`src/rtl/rc5_scan_driver.sv`:
```
// rc5_scan_driver
//   Tester-side initiator for the RC5 accelerator's serial validation port.
//   A parallel test vector is shifted MSB-first onto scan_in under scan_en,
//   begin_validate is held through a programmable apply window, then the
//   33-bit response {done, d_out} is shifted in from scan_out and presented
//   in parallel with a one-cycle res_valid pulse.
//
//   Optional build macro RC5_SCAN_EXPECT_EN adds expected-response checking
//   (exp_d_out/exp_done inputs, res_match/err_count outputs).
//
// Ports
//   clk, rst           clock, asynchronous active-high reset
//   start, abort       request (IDLE only) / cancel a sequence in progress
//   wait_cycles        apply-window length, 0 behaves as 1
//   vec_*              test vector fields (chain bits 167..0)
//   busy               high in any non-IDLE state
//   scan_en, scan_in, begin_validate   registered drives to the accelerator
//   scan_out           serial response from the accelerator
//   res_d_out, res_done, res_valid     captured response and its strobe
//   state_dbg          current FSM state, for observation only
//
// Handshake: start is a level request sampled at a clock edge only while
// IDLE (busy=0); there is no ready signal and no queuing, a request seen
// while busy (including the DONE cycle) is dropped. res_valid is a one-cycle
// pulse with no back-pressure; result fields hold until the next pulse.
module rc5_scan_driver #(
  parameter int IN_LEN  = 168,
  parameter int OUT_LEN = 33,
  parameter int WAIT_W  = 16
) (
  input  logic              clk,
  input  logic              rst,
  input  logic              start,
  input  logic              abort,
  input  logic [WAIT_W-1:0] wait_cycles,
  input  logic [127:0]      vec_key,
  input  logic [31:0]       vec_d_in,
  input  logic [4:0]        vec_num_rounds,
  input  logic              vec_load_key,
  input  logic              vec_start_encrypt,
  input  logic              vec_start_decrypt,
  output logic              busy,
  output logic              scan_en,
  output logic              scan_in,
  output logic              begin_validate,
  input  logic              scan_out,
  output logic [31:0]       res_d_out,
  output logic              res_done,
  output logic              res_valid,
`ifdef RC5_SCAN_EXPECT_EN
  input  logic [31:0]       exp_d_out,
  input  logic              exp_done,
  output logic              res_match,
  output logic [15:0]       err_count,
`endif
  output logic [2:0]        state_dbg
);

  typedef enum logic [2:0] {
    S_IDLE      = 3'd0,
    S_SHIFT_IN  = 3'd1,
    S_APPLY     = 3'd2,
    S_SHIFT_OUT = 3'd3,
    S_DONE      = 3'd4
  } state_t;

  state_t             state;
  logic [IN_LEN-1:0]  sreg;
  logic [OUT_LEN-1:0] capture;
  logic [OUT_LEN-1:0] cap_next;
  logic [7:0]         cnt;
  logic [WAIT_W-1:0]  wcnt;
  logic [IN_LEN-1:0]  vec_cat;
`ifdef RC5_SCAN_EXPECT_EN
  logic [OUT_LEN-1:0] exp_lat;
`endif

  assign vec_cat   = {vec_start_decrypt, vec_start_encrypt, vec_load_key,
                      vec_num_rounds, vec_d_in, vec_key};
  // Response as it will look once the current scan_out bit is taken in;
  // used so the DONE-cycle results include the final (d_out[0]) sample.
  assign cap_next  = {capture[OUT_LEN-2:0], scan_out};
  assign state_dbg = state;

  always_ff @(posedge clk or posedge rst) begin
    if (rst) begin
      state          <= S_IDLE;
      busy           <= 1'b0;
      scan_en        <= 1'b0;
      scan_in        <= 1'b0;
      begin_validate <= 1'b0;
      res_valid      <= 1'b0;
      res_d_out      <= '0;
      res_done       <= 1'b0;
      sreg           <= '0;
      capture        <= '0;
      cnt            <= '0;
      wcnt           <= '0;
`ifdef RC5_SCAN_EXPECT_EN
      exp_lat        <= '0;
      res_match      <= 1'b0;
      err_count      <= '0;
`endif
    end else begin
      res_valid <= 1'b0;
      if (abort && state != S_IDLE) begin
        // Abort wins over every phase exit; results are left untouched.
        state          <= S_IDLE;
        busy           <= 1'b0;
        scan_en        <= 1'b0;
        scan_in        <= 1'b0;
        begin_validate <= 1'b0;
      end else begin
        case (state)
          S_IDLE: begin
            if (start) begin
              // MSB goes out in the first SHIFT_IN cycle, so it is loaded
              // straight into scan_in and the register keeps the rest.
              sreg           <= vec_cat << 1;
              scan_in        <= vec_cat[IN_LEN-1];
              scan_en        <= 1'b1;
              begin_validate <= 1'b1;
              busy           <= 1'b1;
              cnt            <= '0;
              wcnt           <= (wait_cycles == '0) ? WAIT_W'(1) : wait_cycles;
`ifdef RC5_SCAN_EXPECT_EN
              exp_lat        <= {exp_done, exp_d_out};
`endif
              state          <= S_SHIFT_IN;
            end
          end
          S_SHIFT_IN: begin
            sreg <= sreg << 1;
            cnt  <= cnt + 8'd1;
            if (cnt == 8'(IN_LEN - 1)) begin
              scan_en <= 1'b0;
              scan_in <= 1'b0;
              state   <= S_APPLY;
            end else begin
              scan_in <= sreg[IN_LEN-1];
            end
          end
          S_APPLY: begin
            // wcnt holds the remaining apply cycles including this one.
            if (wcnt == WAIT_W'(1)) begin
              scan_en <= 1'b1;
              cnt     <= '0;
              state   <= S_SHIFT_OUT;
            end else begin
              wcnt <= wcnt - WAIT_W'(1);
            end
          end
          S_SHIFT_OUT: begin
            capture <= cap_next;
            cnt     <= cnt + 8'd1;
            if (cnt == 8'(OUT_LEN - 1)) begin
              scan_en        <= 1'b0;
              begin_validate <= 1'b0;
              res_done       <= cap_next[OUT_LEN-1];
              res_d_out      <= cap_next[31:0];
              res_valid      <= 1'b1;
`ifdef RC5_SCAN_EXPECT_EN
              res_match      <= (cap_next == exp_lat);
              if (cap_next != exp_lat && err_count != 16'hFFFF)
                err_count <= err_count + 16'd1;
`endif
              state          <= S_DONE;
            end
          end
          S_DONE: begin
            busy  <= 1'b0;
            state <= S_IDLE;
          end
          default: begin
            busy           <= 1'b0;
            scan_en        <= 1'b0;
            scan_in        <= 1'b0;
            begin_validate <= 1'b0;
            state          <= S_IDLE;
          end
        endcase
      end
    end
  end

endmodule

```
`config.mk`:
```
export PLATFORM = ihp-sg13g2
export DESIGN_NAME = rc5_scan_driver
export DESIGN_NICKNAME = d
export VERILOG_FILES = /design/src/rtl/rc5_scan_driver.sv
export SDC_FILE = /design/constraint.sdc
export NUM_CORES = 1
export LEC_CHECK = 0
export BUFFER_PORTS_ARGS = -buffer_cell sg13g2_buf_2
export CORE_MARGIN = 20
export CORE_UTILIZATION = 50
export CTS_CLUSTER_SIZE = 5
export DETAILED_ROUTE_END_ITERATION = 10
export PLACE_DENSITY = 0.83
export REMOVE_ABC_BUFFERS = 1
export SLEW_MARGIN = 10
export SYNTH_ARGS = -nofsm -noshare
export SYNTH_HDL_FRONTEND = slang
export SYNTH_SLANG_ARGS = --single-unit
```
`constraint.sdc`:
```
create_clock -name clk -period 7.4 [get_ports clk]
set_input_delay 1.85 -clock clk [delete_from_list [all_inputs] [get_ports clk]]
set_output_delay 1.85 -clock clk [all_outputs]
set_load 0.03 [all_outputs]
```
`ihp-sg13g2_excerpts/config.mk`:
```
# Excerpt of ihp-sg13g2/config.mk
# A value set with ?= is a default, which the design's own settings replace.
export DONT_USE_CELLS += \
sg13g2_lgcp_1 \
sg13g2_sighold \
sg13g2_slgcp_1 \
sg13g2_dfrbp_2
export IO_PLACER_V ?= Metal2
export IO_PLACER_H ?= Metal3
export MIN_ROUTING_LAYER    ?= Metal2
export MAX_ROUTING_LAYER    ?= Metal5
```
`ihp-sg13g2_excerpts/tech.lef`:
```
# Excerpt of ihp-sg13g2/lef/sg13g2_tech.lef
LAYER Metal2
  TYPE ROUTING ;
  DIRECTION VERTICAL ;
  PITCH 0.48 ;
  WIDTH 0.20 ;
END Metal2
LAYER Metal3
  TYPE ROUTING ;
  DIRECTION HORIZONTAL ;
  PITCH 0.42 ;
  WIDTH 0.20 ;
END Metal3
LAYER Metal4
  TYPE ROUTING ;
  DIRECTION VERTICAL ;
  PITCH 0.48 ;
  WIDTH 0.20 ;
END Metal4
LAYER Metal5
  TYPE ROUTING ;
  DIRECTION HORIZONTAL ;
  PITCH 0.42 ;
  WIDTH 0.20 ;
END Metal5
# Excerpt of ihp-sg13g2/lef/sg13g2_stdcell.lef
SITE CoreSite
  CLASS CORE ;
  SIZE 0.48 BY 3.78 ;
END CoreSite
```
`ihp-sg13g2_excerpts/setRC.tcl`:
```
# Excerpt of ihp-sg13g2/setRC.tcl
# kohm/um and pF/um, for estimates until the routed wires are extracted.
set_layer_rc -layer Metal2 -resistance 2.53519E-03 -capacitance 1.69121E-04
set_layer_rc -layer Metal3 -resistance 1.54329E-03 -capacitance 1.82832E-04
set_layer_rc -layer Metal4 -resistance 6.31424E-04 -capacitance 1.66454E-04
set_layer_rc -layer Metal5 -resistance 6.84051E-04 -capacitance 8.57431E-05
set_wire_rc -signal -resistance 2.07259E-03 -capacitance 1.73072E-04
set_wire_rc -clock -resistance 2.48603E-03 -capacitance 1.44812E-04
```
`ihp-sg13g2_excerpts/cells.lib`:
```
/* Excerpt of the cell library that the flow read, with its values unchanged. It holds, for a
   selection of cell families, the type with the most instances after synthesis of the first run.
   Some cells of the worst setup path after synthesis of the first run are included. Delay tables
   are given for some arcs of that path, cut to the rows and columns near its slews and loads. Of an
   arc's conditions, only those that set its delay on the path are kept. Other cells, attributes and
   tables are omitted. */
/* ihp-sg13g2/lib/sg13g2_stdcell_typ_1p20V_25C.lib */
library (sg13g2_stdcell_typ_1p20V_25C) {
  delay_model : table_lookup;
  capacitive_load_unit (1,pf);
  leakage_power_unit : "1pW";
  time_unit : "1ns";
  voltage_unit : "1V";
  nom_temperature : 25;
  nom_voltage : 1.2;
  operating_conditions (sg13g2_stdcell_typ_1p20V_25C) {
    process : 1;
    temperature : 25;
    voltage : 1.2;
  }
  lu_table_template (TIMING_DELAY_7x7ds1) {
    variable_1 : input_net_transition;
    variable_2 : total_output_net_capacitance;
  }
  cell (sg13g2_and3_1) {
    area : 12.7008;
    pin (X) {
      direction : "output";
      function : "(A*B*C)";
      timing () {
        related_pin : "B";
        timing_sense : positive_unate;
        timing_type : combinational;
        cell_fall (TIMING_DELAY_7x7ds1) {
          index_1 ("0.0186, 0.0966");
          index_2 ("0.001, 0.0234");
          values ( \
            "0.0656577, 0.1233", \
            "0.102498, 0.161188" \
          );
        }
      }
    }
    pin (A) {
      direction : "input";
      capacitance : 0.00253572;
    }
    pin (B) {
      direction : "input";
      capacitance : 0.00251441;
    }
    pin (C) {
      direction : "input";
      capacitance : 0.00252248;
    }
  }
  cell (sg13g2_buf_2) {
    area : 9.072;
    cell_leakage_power : 181.545;
    pin (X) {
      direction : "output";
      function : "A";
    }
    pin (A) {
      direction : "input";
      capacitance : 0.00261926;
    }
  }
  cell (sg13g2_buf_8) {
    area : 23.5872;
    pin (X) {
      direction : "output";
      function : "A";
      timing () {
        related_pin : "A";
        timing_sense : positive_unate;
        timing_type : combinational;
        cell_rise (TIMING_DELAY_7x7ds1) {
          index_1 ("0.0186, 0.0966, 0.174");
          index_2 ("0.001, 0.1872, 0.312");
          values ( \
            "0.0558704, 0.128711, 0.172578", \
            "0.0936785, 0.167695, 0.211413", \
            "0.118276, 0.194256, 0.23788" \
          );
        }
      }
    }
    pin (A) {
      direction : "input";
      capacitance : 0.00856578;
    }
  }
  cell (sg13g2_dfrbpq_1) {
    area : 48.9888;
    cell_leakage_power : 510.516;
    pin (Q) {
      direction : "output";
      function : "IQ";
    }
    pin (CLK) {
      direction : "input";
      capacitance : 0.00276968;
    }
    pin (D) {
      direction : "input";
      capacitance : 0.00141962;
    }
    pin (RESET_B) {
      direction : "input";
      capacitance : 0.00508666;
    }
    ff (IQ,IQN) {
      clear : "RESET_B'";
      clocked_on : "CLK";
      next_state : "D";
    }
  }
  cell (sg13g2_mux2_1) {
    area : 18.144;
    cell_leakage_power : 246.339;
    pin (X) {
      direction : "output";
      function : "(!S*A0)+(S*A1)";
      timing () {
        related_pin : "S";
        timing_sense : negative_unate;
        timing_type : combinational;
        when : "(A0 * !A1)";
        cell_fall (TIMING_DELAY_7x7ds1) {
          index_1 ("0.0186, 0.0966");
          index_2 ("0.001, 0.0234, 0.039");
          values ( \
            "0.138607, 0.204684, 0.240811", \
            "0.171992, 0.237997, 0.274246" \
          );
        }
      }
    }
    pin (A0) {
      direction : "input";
      capacitance : 0.00278055;
    }
    pin (A1) {
      direction : "input";
      capacitance : 0.00288461;
    }
    pin (S) {
      direction : "input";
      capacitance : 0.00505031;
    }
  }
  cell (sg13g2_nand2_1) {
    area : 7.2576;
    pin (Y) {
      direction : "output";
      function : "!(A*B)";
      timing () {
        related_pin : "B";
        timing_sense : negative_unate;
        timing_type : combinational;
        cell_rise (TIMING_DELAY_7x7ds1) {
          index_1 ("0.0186, 0.0966");
          index_2 ("0.001, 0.0234, 0.039");
          values ( \
            "0.0264791, 0.090237, 0.133536", \
            "0.0522366, 0.133473, 0.178013" \
          );
        }
      }
    }
    pin (A) {
      direction : "input";
      capacitance : 0.00288593;
    }
    pin (B) {
      direction : "input";
      capacitance : 0.00297812;
    }
  }
  cell (sg13g2_o21ai_1) {
    area : 9.072;
    cell_leakage_power : 126.64;
    pin (Y) {
      direction : "output";
      function : "!((A1+A2)*B1)";
    }
    pin (A1) {
      direction : "input";
      capacitance : 0.00337155;
    }
    pin (A2) {
      direction : "input";
      capacitance : 0.0033406;
    }
    pin (B1) {
      direction : "input";
      capacitance : 0.00320963;
    }
  }
  cell (sg13g2_or3_1) {
    area : 12.7008;
    pin (X) {
      direction : "output";
      function : "(A+B+C)";
      timing () {
        related_pin : "C";
        timing_sense : positive_unate;
        timing_type : combinational;
        cell_fall (TIMING_DELAY_7x7ds1) {
          index_1 ("0.0186, 0.0966");
          index_2 ("0.001, 0.0234");
          values ( \
            "0.11264, 0.18736", \
            "0.141305, 0.216676" \
          );
        }
      }
    }
    pin (A) {
      direction : "input";
      capacitance : 0.00259423;
    }
    pin (B) {
      direction : "input";
      capacitance : 0.00252763;
    }
    pin (C) {
      direction : "input";
      capacitance : 0.00240308;
    }
  }
}
```
; The excerpt's cells in the synthesized netlist of the first run
[synth_cell_usage]
columns = cell, n, total_area_um2
row1 = mux2_1, 399, 7239.5
row2 = dfrbpq_1, 264, 12933.0
row3 = o21ai_1, 39, 353.8
row4 = buf_2, 27, 244.9
row5 = nand2_1, 14, 101.6
row6 = buf_8, 10, 235.9
row7 = and3_1, 5, 63.5
row8 = or3_1, 1, 12.7
row9 = types not in the excerpt (27), 187, 1969.9
row10 = total, 946, 23154.8

; Slew, load and delay along the worst setup path after synthesis of the first run
; OpenSTA, ideal clock, no wires.
[synth_launch]
path_kind = input -> register
port_arrival_ns = 1.8500
[synth_path_arcs]
columns = cell, arc, edges, input_transition_ns, load_pF, arc_delay_ns, t_out_ns
row1 = buf_2, A to X, fall to fall, 0.0000, 0.0199, 0.0776, 1.9276
row2 = or3_1, C to X, fall to fall, 0.0426, 0.0049, 0.1346, 2.0623
row3 = and3_1, B to X, fall to fall, 0.0410, 0.0026, 0.0803, 2.1426
row4 = buf_2, A to X, fall to fall, 0.0221, 0.0172, 0.0844, 2.2270
row5 = nand2_1, B to Y, fall to rise, 0.0392, 0.0039, 0.0420, 2.2690
row6 = buf_4, A to X, rise to rise, 0.0331, 0.0281, 0.1008, 2.3698
row7 = buf_8, A to X, rise to rise, 0.0453, 0.0485, 0.0875, 2.4573
row8 = buf_4, A to X, rise to rise, 0.0384, 0.0510, 0.1224, 2.5797
row9 = mux2_1, S to X, rise to fall, 0.0670, 0.0014, 0.1606, 2.7403
[synth_capture]
arrival_time_ns = 2.7403
t_required_ns = 7.2783
slack_ns = 4.5380

==> impl_metrics.yaml, run 1 <==
outcome:
  status: "finished, final reports clean"
layout:
  drive_above_1_share: 0.2393
  fill_cells: 2118
  area_growth_pct: 20.58
  nNetsFinal: 1474
  final_cell_mix: "399 x mux2_1, 264 x dfrbpq_1, 229 x buf_2"
  diodes: 0
  mostFrequentLayoutCell: "mux2_1"
critical_path:
  cp.arrival_ns: 3.86
  start_kind: "primary input"
  r2r_start: "state_dbg[1]$_DFFE_PP0P_"
  endpoint_kind: "register"
  critPathRequiredTime_ns: 7.60
  critPathMaxFanout: 8
  cp-startpoint: "start"
  critPathKind: "primary input to register"
sta:
  tightest_slew_ns: 0.4570
  final.setup.tns_ns: 0
  postLayoutSetupSlackWorst_ns: 3.747
  slew_viol_final: 0
  slew_headroom: 0.8177
  drv_fanout: 0
  finalCriticalPeriod_ns: 3.653
  skew_ns: 0.008815
  setup_violations: 0
  hold_viol: 0
  rsz0062_at_grt: "no"
  max_freq_ghz: 0.2737
  period_share: 0.4937
place:
  place.gp.congestion: 0.5384
  place_hpwl_um: 32660
  numPortBuffers: 229
  pre_cts_ws_ns: 3.429
clocking:
  ctsResizeCount: 0
  clockBufferDepth: 3
  htree_levels: 3
  postCtsSetupBuffers: 0
  path_clk_slew_ns: 0.02
  cts_tree: "built"
  clock_sinks: 264
  cts_root_buf: "buf_8"
  clock_latency_ns: 0.33
  postCtsHoldBufs: 0
  numCtsBuffers: 62
yosys:
  synthMuxAreaShare: 0.3127
  synth-seq-cells: 264
  synthSimpleGateAreaFrac: 0.04843
  syn_avg_cell_area_um2: 24.48
  synth_comb_area_leader: "multiplexers"
  ys_types: 35
  synth_cells: 946
  ys.warnings.count: 1
  syn-cell-area_um2: 23160
  synth_compound_area_frac: 0.03767
  ys_seq_area_frac: 0.5585
  yosys.area_share.xor_xnor: 0
die:
  chipWidth_um: 255.2
  die_h_um: 255.2
  nWellTaps: 0
  row_count: 56
  core_um2: 45520
  ioPinCount: 230
  die-area_um2: 65130
  floorplan.initialDensity: 0.5087
worst_hold_path:
  hold_path.class: "register to register"
  worstHoldStart: "sreg[1]$_DFFE_PP0P_"
routing:
  vias_per_cell: 6.411
  post_drt_wl_per_cell_um: 32.65
  vias: 8251
  wl_um: 42030
  ant_nets: 0
  metal4_length_um: 707
  wl_metal3_um: 18270
  wl_metal2_um: 23050
  initialDrtViolationCount: 361
  drc: 0
  dr.pass1.iters: 4
global_route:
  grt_max_degree: 9
  grt_first_pass_wirelength_um: 64550
  gr-total-overflow: 0
  antenna_found_initial: 0
  first_global_vias: 9190
  grt_use_total: 0.08390
run:
  cap_violations: 0
power:
  p_per_area_nw_per_um2: 224.8
  power.static_leakage_nw: 1340
  irDropWorstVdd_v: 0.003759
==> registers in the layout, indices dropped and copies added (netlist names) <==
signal,count
cnt,8
res_d_out,32
begin_validate,1
scan_en,1
wcnt,16
state_dbg,3
busy,1
sreg,167
capture,32
res_valid,1
scan_in,1
res_done,1
==> cell usage after synthesis <==
master    count  area (um^2)
inv_2         1        7.258
nand4_1       5        54.43
nand2_1      14        101.6
and3_1        5        63.50
nor2b_1       6        54.43
nor3_1        8        72.58
or3_1         1        12.70
a21oi_1      17        154.2
buf_4        21        304.8
inv_1        13        70.76
buf_2        27        244.9
nand2_2       1        10.89
nand3b_1      3        38.10
a21oi_2       2        29.03
nor3_2        1        16.33
a21o_2        2        29.03
and2_1        7        63.50
a21o_1       11        139.7
nor4_1        8        87.09
buf_16        1        45.36
dfrbpq_1    264        12930
nand2b_1      7        63.50
nand3_1      13        117.9
mux2_1      399         7239
buf_1        11        79.83
o21ai_1      39        353.8
nor4_2        6        130.6
and4_1        2        29.03
or4_1         1        14.52
nor2_2        1        10.89
a221oi_1      1        14.52
nor2_1       21        152.4
buf_8        10        235.9
a22oi_1      14        151.9
or2_1         3        27.22
==> power by group <==
| group | switching (mW) | internal (mW) | total [mW] |
|---|---|---|---|
| clock network | 0.488 | 1.18 | 1.67 |
| logic | 0.652 | 1.03 | 1.68 |
| registers | 0.210 | 2.72 | 2.93 |
| total | 1.35 | 4.92 | 6.28 |
==> final timing paths <==
check	depth (start not counted)	slack, ns	end
min in group asynchronous	3	1.97	state_dbg[2]$_DFFE_PP0P_
setup reg to reg	11	4.94	sreg[50]$_DFFE_PP0P_
setup / recovery	11	3.75	sreg[50]$_DFFE_PP0P_
hold reg to reg	2	0.30	sreg[1]$_DFFE_PP0P_
max in group asynchronous	9	4.09	sreg[119]$_DFFE_PP0P_
hold / removal	2	0.30	sreg[1]$_DFFE_PP0P_
==> per-stage QoR <==
stage	cells	power [mW]	area (um^2)	util	hold WS, ns
global route	1287	6.535	27920	0.6134	0.3206
finish	1287	6.276	27920	0.6134	0.2978
CTS	1287	6.300	27920	0.6134	0.3028
global placement	1221	4.573	25160	0.5528	0.2818
detailed placement	1221	4.620	25160	0.5528	0.2963
floorplan	876	5.429	22240	-	0.2622
==> critical path, stage by stage <==
cell,delay [ns]
buf_2,0.09
or3_1,0.15
and3_1,0.14
nand2_1,0.19
buf_1,0.21
buf_1,0.18
buf_1,0.17
buf_1,0.20
buf_1,0.25
buf_1,0.22
mux2_1,0.20
==> metal layers <==
metal / global-route usage / up-vias / part of all wire
Metal5: 0 / - / 0
Metal3: 0.1317 / 98 / 0.43
Metal2: 0.2106 / 3839 / 0.55
Metal4: 0.001870 / 0 / 0.017
Metal1: - / 4314 / -
==> cells by family (layout without fill, tap and decap cells) <==
| kind of cell | Yosys count | after routing |
|---|---|---|
| muxes | 399 | 399 |
| AOI/OAI and AO/OA | 86 | 86 |
| DFF | 264 | 264 |
| and+or+nand+nor | 113 | 113 |
| buffers and inverters | 84 | 425 |
==> area by class of cell <==
class / instances / area [um^2] / share of cell area
clock buffer: 65 / 2752 / 0.09858
clock inverter: 1 / 5.443 / 0.0001949
inverter: 14 / 78.02 / 0.002794
multi-input combinational: 598 / 9233 / 0.3307
sequential: 264 / 12930 / 0.4632
timing repair buffer: 345 / 2919 / 0.1046
(Power assumes the default switching activity.)
==> inputs of run 2 (changes only) <==
--- a/config.mk
+++ b/config.mk
@@ -5,12 +5,13 @@
 export SDC_FILE = /design/constraint.sdc
 export NUM_CORES = 1
 export LEC_CHECK = 0
+export ABC_AREA = 1
 export BUFFER_PORTS_ARGS = -buffer_cell sg13g2_buf_2
 export CORE_MARGIN = 20
 export CORE_UTILIZATION = 50
 export CTS_CLUSTER_SIZE = 5
 export DETAILED_ROUTE_END_ITERATION = 10
-export PLACE_DENSITY = 0.83
+export PLACE_DENSITY = 0.82
 export REMOVE_ABC_BUFFERS = 1
 export SLEW_MARGIN = 10
 export SYNTH_ARGS = -nofsm -noshare
==> constraint.sdc (replaced) <==
create_clock -name clk -period 3.5 [get_ports clk]
set_input_delay 0.875 -clock clk [delete_from_list [all_inputs] [get_ports clk]]
set_output_delay 0.875 -clock clk [all_outputs]
set_load 0.03 [all_outputs]
==> impl_metrics.yaml, run 2 <==
die:
  core_um2: 47060
  ioPinCount: 230
  die_h_um: 258.6
  chipWidth_um: 258.6
  row_count: 57
  floorplan.initialDensity: 0.5078
  die-area_um2: 66880
  nWellTaps: 0
power:
  irDropWorstVdd_v: 0.006792
  p_per_area_nw_per_um2: 443.7
  power_mw: 12.76
  power.static_leakage_nw: 1338
yosys:
  synth_comb_area_leader: "simple AND/OR/NAND/NOR gates"
  synth-seq-cells: 264
  yosysTopAreaCellShare: 0.5412
  synthSimpleGateAreaFrac: 0.1791
  synth_cells: 1606
  synth_area_leaders: "dfrbpq_1 54%, o21ai_1 8.6%, nand2_1 8.1%, a21oi_1 8.0%, nor2_1 7.4%"
  synth_top_area_cell: "dfrbpq_1"
  ys_types: 27
  synthMuxAreaShare: 0.0007593
  synth-main-ff-cell: "dfrbpq_1"
  yosys.area_share.xor_xnor: 0.001215
  synth_common_cells: "268 x nand2_1, 264 x dfrbpq_1, 242 x nor2_1"
  ys.warnings.count: 1
  ys_seq_area_frac: 0.5412
  yosysMostFrequentCell: "nand2_1"
  syn_avg_cell_area_um2: 14.88
  syn-cell-area_um2: 23900
  synth_compound_area_frac: 0.1678
clocking:
  clockBufferDepth: 3
  cts_tree: "built"
  path_clk_slew_ns: 0.02
  numCtsBuffers: 62
  ctsResizeCount: 0
  clock_latency_ns: 0.33
  clock_sinks: 264
  postCtsSetupBuffers: 0
  htree_levels: 3
  postCtsHoldBufs: 0
  cts_root_buf: "buf_8"
sta:
  drv_fanout: 0
  period_share: 0.6482
  setup_violations: 0
  slew_viol_final: 0
  finalCriticalPeriod_ns: 2.269
  max_freq_ghz: 0.4408
  hold_viol: 0
  postLayoutSetupSlackWorst_ns: 1.231
  skew_ns: 0.01308
  slew_headroom: 0.6831
  rsz0062_at_grt: "no"
  hold_ws_ns: 0.2826
  tightest_slew_ns: 0.7947
  final.setup.tns_ns: 0
layout:
  fin_cells: 1992
  final_cell_mix: "268 x nand2_1, 264 x dfrbpq_1, 242 x nor2_1"
  diodes: 0
  nNetsFinal: 2179
  drive_above_1_share: 0.1581
  largest_reg_flops: 167
  fill_cells: 2428
  utilization: 0.6113
  regArea_um2: 12930
  mostFrequentLayoutCell: "nand2_1"
  largest-register: "sreg"
  area_growth_pct: 20.39
  top_regs: "sreg: 167 flops, capture: 32 flops, res_d_out: 32 flops"
  design_area_um2: 28770
  multiInputGateArea_um2: 8337
place:
  pre_cts_ws_ns: 0.9325
  placed_cells: 1926
  numPortBuffers: 229
  place_hpwl_um: 35800
  place.gp.congestion: 0.5622
  dpl_cell_area_um2: 26010
critical_path:
  critPathRequiredTime_ns: 3.69
  r2r-end: "sreg[143]$_DFFE_PP0P_"
  r2r_slack_ns: 1.41
  critPathKind: "primary input to register"
  reg2reg_depth: 12
  critPathMaxFanout: 8
  cp.arrival_ns: 2.46
  endpoint_kind: "register"
  start_kind: "primary input"
  r2r_start: "state_dbg[0]$_DFFE_PP0P_"
worst_hold_path:
  hold-path-endpoint: "begin_validate$_DFFE_PP0P_"
  hold_path.class: "register to register"
  worstHoldStart: "begin_validate$_DFFE_PP0P_"
  holdPathStages: 2
global_route:
  grt_max_degree: 9
  grt_first_pass_wirelength_um: 72150
  grt_use_total: 0.08946
  antenna_found_initial: 0
  first_global_vias: 11460
  gr-total-overflow: 0
routing:
  initialDrtViolationCount: 591
  dr.pass1.iters: 4
  post_drt_wl_per_cell_um: 23.06
  vias_per_cell: 5.655
  wl_um: 45940
  vias: 11260
  ant_nets: 0
  drc: 0
run:
  cap_violations: 0
outcome:
  status: "finished, final reports clean"
run 2: changes by cell type after synthesis, moves of 12 or more:
cell / delta
inv_1: +214
buf_4: -17
nor2_1: +221
buf_1: +17
a22oi_1: -12
mux2_1: -398
nand2_1: +254
buf_8: +25
a21oi_1: +195
o21ai_1: +187
run 2: report_power, final:
part | switching, mW | internal (mW) | total, mW
Sequential | 0.235 | 5.76 | 6.00
Combinational | 2.16 | 1.10 | 3.25
Clock | 1.02 | 2.49 | 3.51
run 2: area by class of cell:
cell class                 instances  share of cell area
clock inverter                     1           0.0001892
timing repair buffer             418              0.1210
inverter                         230             0.04371
clock buffer                      65             0.09568
multi-input combinational       1014              0.2898
sequential                       264              0.4496
run 2: critical path, stage by stage:
cell and delay (ns):
buf_2 0.07, nor2_1 0.09, o21ai_1 0.15, a21oi_2 0.28, buf_1 0.18, buf_1 0.17
buf_1 0.15, buf_1 0.17, buf_1 0.19, nand2_1 0.08, o21ai_1 0.05
run 2: routing by layer:
metal | wire length, um | GRT usage | vias to the layer above
Metal2 | 24530 | 0.2205 | 5022
Metal4 | 968 | 0.0009787 | 4
Metal1 | - | - | 6067
Metal5 | 10 | 0 | -
Metal3 | 20430 | 0.1441 | 171
run 2: worst max path at each step:
stage,startpoint,slack (ns),endpoint
global route,abort,1.13,sreg[143]$_DFFE_PP0P_
floorplan,state_dbg[1]$_DFFE_PP0P_,-7.22,scan_in$_DFFE_PP0P_
detailed placement,abort,0.93,sreg[143]$_DFFE_PP0P_
CTS,abort,1.27,sreg[143]$_DFFE_PP0P_
finish,abort,1.23,sreg[143]$_DFFE_PP0P_
global placement,abort,1.06,sreg[143]$_DFFE_PP0P_
run 2: kinds of logic after synthesis:
kind of cell | after synthesis
XOR/XNOR | 2
multiplexers | 1
AO/OA/AOI/OAI | 441
flip-flops | 264
AND/OR/NAND/NOR | 570
buffers and inverters | 328
==> inputs of run 3 (changes only) <==
==> constraint.sdc (replaced) <==
create_clock -name clk -period 2.3 [get_ports clk]
set_input_delay 0.575 -clock clk [delete_from_list [all_inputs] [get_ports clk]]
set_output_delay 0.575 -clock clk [all_outputs]
set_load 0.03 [all_outputs]
==> impl_metrics.yaml, run 3 (synthesis gave the netlist of run 2 again) <==
sta:
  slew_viol_final: 0
  finalCriticalPeriod_ns: 1.663
  tightest_slew_ns: 0.3093
  hold_ws_ns: 0.2857
  max_freq_ghz: 0.6014
  hold_viol: 0
  drv_fanout: 0
  slew_headroom: 0.8767
  setup_violations: 0
  period_share: 0.7230
  skew_ns: 0.01451
  rsz0062_at_grt: "no"
clocking:
  clockBufferDepth: 3
  cts_tree: "built"
  clock_sinks: 264
  postCtsHoldBufs: 0
  numCtsBuffers: 62
  cts_root_buf: "buf_8"
  path_clk_slew_ns: 0.02
  clock_latency_ns: 0.33
  htree_levels: 3
  ctsResizeCount: 0
  postCtsSetupBuffers: 0
routing:
  dr.pass1.iters: 5
  wl_metal2_um: 24950
  vias: 11440
  ant_nets: 0
  metal4_length_um: 1027
  drc: 0
  vias_per_cell: 5.693
  wl_metal3_um: 20450
  wl_um: 46430
  initialDrtViolationCount: 582
  post_drt_wl_per_cell_um: 23.11
layout:
  largest-register: "sreg"
  area_growth_pct: 21.19
  mostFrequentLayoutCell: "nand2_1"
  top_regs: "sreg: 167 flops, capture: 32 flops, res_d_out: 32 flops"
  drive_above_1_share: 0.1638
  largest_reg_flops: 167
  final_cell_mix: "268 x nand2_1, 264 x dfrbpq_1, 245 x buf_2"
  diodes: 0
  nNetsFinal: 2196
critical_path:
  crit_top_cell: "buf_1"
  endpoint_kind: "register"
  cpPeakStageDelay_ns: 0.21
  critPathRequiredTime_ns: 2.49
  reg2reg_depth: 10
  cp.arrival_ns: 1.85
  slowest_stage: "dfrbpq_1"
  path_cells: "buf_1 -> nor3_1 -> buf_8 -> buf_1 -> buf_1 -> buf_1 -> nor2_1 -> a21oi_1 -> nand2_1 -> o21ai_1"
  critPathKind: "register to register"
  critPathMaxFanout: 8
  start_kind: "register"
power:
  irDropWorstVdd_v: 0.01542
  power.static_leakage_nw: 1339
  power_mw: 19.50
  p_per_area_nw_per_um2: 673.3
global_route:
  first_global_vias: 11580
  grt_max_degree: 9
  gr-total-overflow: 0
  grt_first_pass_wirelength_um: 73220
  grt_use_total: 0.09092
  antenna_found_initial: 0
die:
  nWellTaps: 0
  row_count: 57
  floorplan.initialDensity: 0.5078
  die-area_um2: 66880
  ioPinCount: 230
  core_um2: 47060
  die_h_um: 258.6
  chipWidth_um: 258.6
worst_hold_path:
  hold_path.class: "register to register"
  holdPathStages: 2
place:
  place_hpwl_um: 36050
  place.gp.congestion: 0.5639
  numPortBuffers: 229
run:
  cap_violations: 0
outcome:
  status: "finished, final reports clean"
## run 3: changes by cell type in the layout (fill, tap and decap cells not counted)
| cell | before | now |
|---|---|---|
| buf_8 | 10 | 13 |
| buf_1 | 182 | 185 |
| buf_2 | 234 | 245 |
## run 3: final cells by class
cell class	count	area, um^2
fill	2382	18100
sequential	264	12930
multi-input combinational	1014	8337
timing repair buffer	435	3674
clock buffer	65	2752
inverter	230	1257
clock inverter	1	5.443
## run 3: routing by layer
metal,GRT usage,up-vias,part of all wire
Metal5,0,-,0
Metal4,0,0,0.022
Metal3,0.1457,222,0.44
Metal2,0.2261,5110,0.54
Metal1,-,6106,-
## run 3: power breakdown
part	internal, mW	switching [mW]	total (mW)
Sequential	8.77	0.371	9.14
Combinational	1.73	3.28	5.02
Clock	3.79	1.55	5.34
Total	14.3	5.21	19.5
## run 3: final timing paths
path	start	end	slack, ns
setup / recovery	state_dbg[1]$_DFFE_PP0P_	sreg[97]$_DFFE_PP0P_	0.64
max in group asynchronous	rst	sreg[27]$_DFFE_PP0P_	1.00
min in group asynchronous	rst	capture[2]$_DFFE_PP0P_	0.82
hold / removal	begin_validate$_DFFE_PP0P_	begin_validate$_DFFE_PP0P_	0.29
setup reg to reg	state_dbg[1]$_DFFE_PP0P_	sreg[97]$_DFFE_PP0P_	0.64
hold reg to reg	begin_validate$_DFFE_PP0P_	begin_validate$_DFFE_PP0P_	0.29
## run 3: worst max-delay path, delay by kind of cell (launching register included)
family	cells	cell delay, ns
AO/OA/AOI/OAI	2	0.13
flip-flops	1	0.21
buffers and inverters	5	0.85
AND/OR/NAND/NOR	3	0.34
## run 3: through the flow
stage          setup slack [ns]  instance area (um^2)  utilization  TNS [ns]  cells
6_report                 0.6371                 28960       0.6154         0   2009
5_1_grt                  0.4815                 28960       0.6154         0   2009
2_1_floorplan            -8.424                 22530            -  -2256.05   1508
4_1_cts                  0.6395                 28960       0.6154         0   2009
3_3_place_gp             0.4993                 26200       0.5568         0   1943
3_5_place_dp             0.4548                 26200       0.5568         0   1943
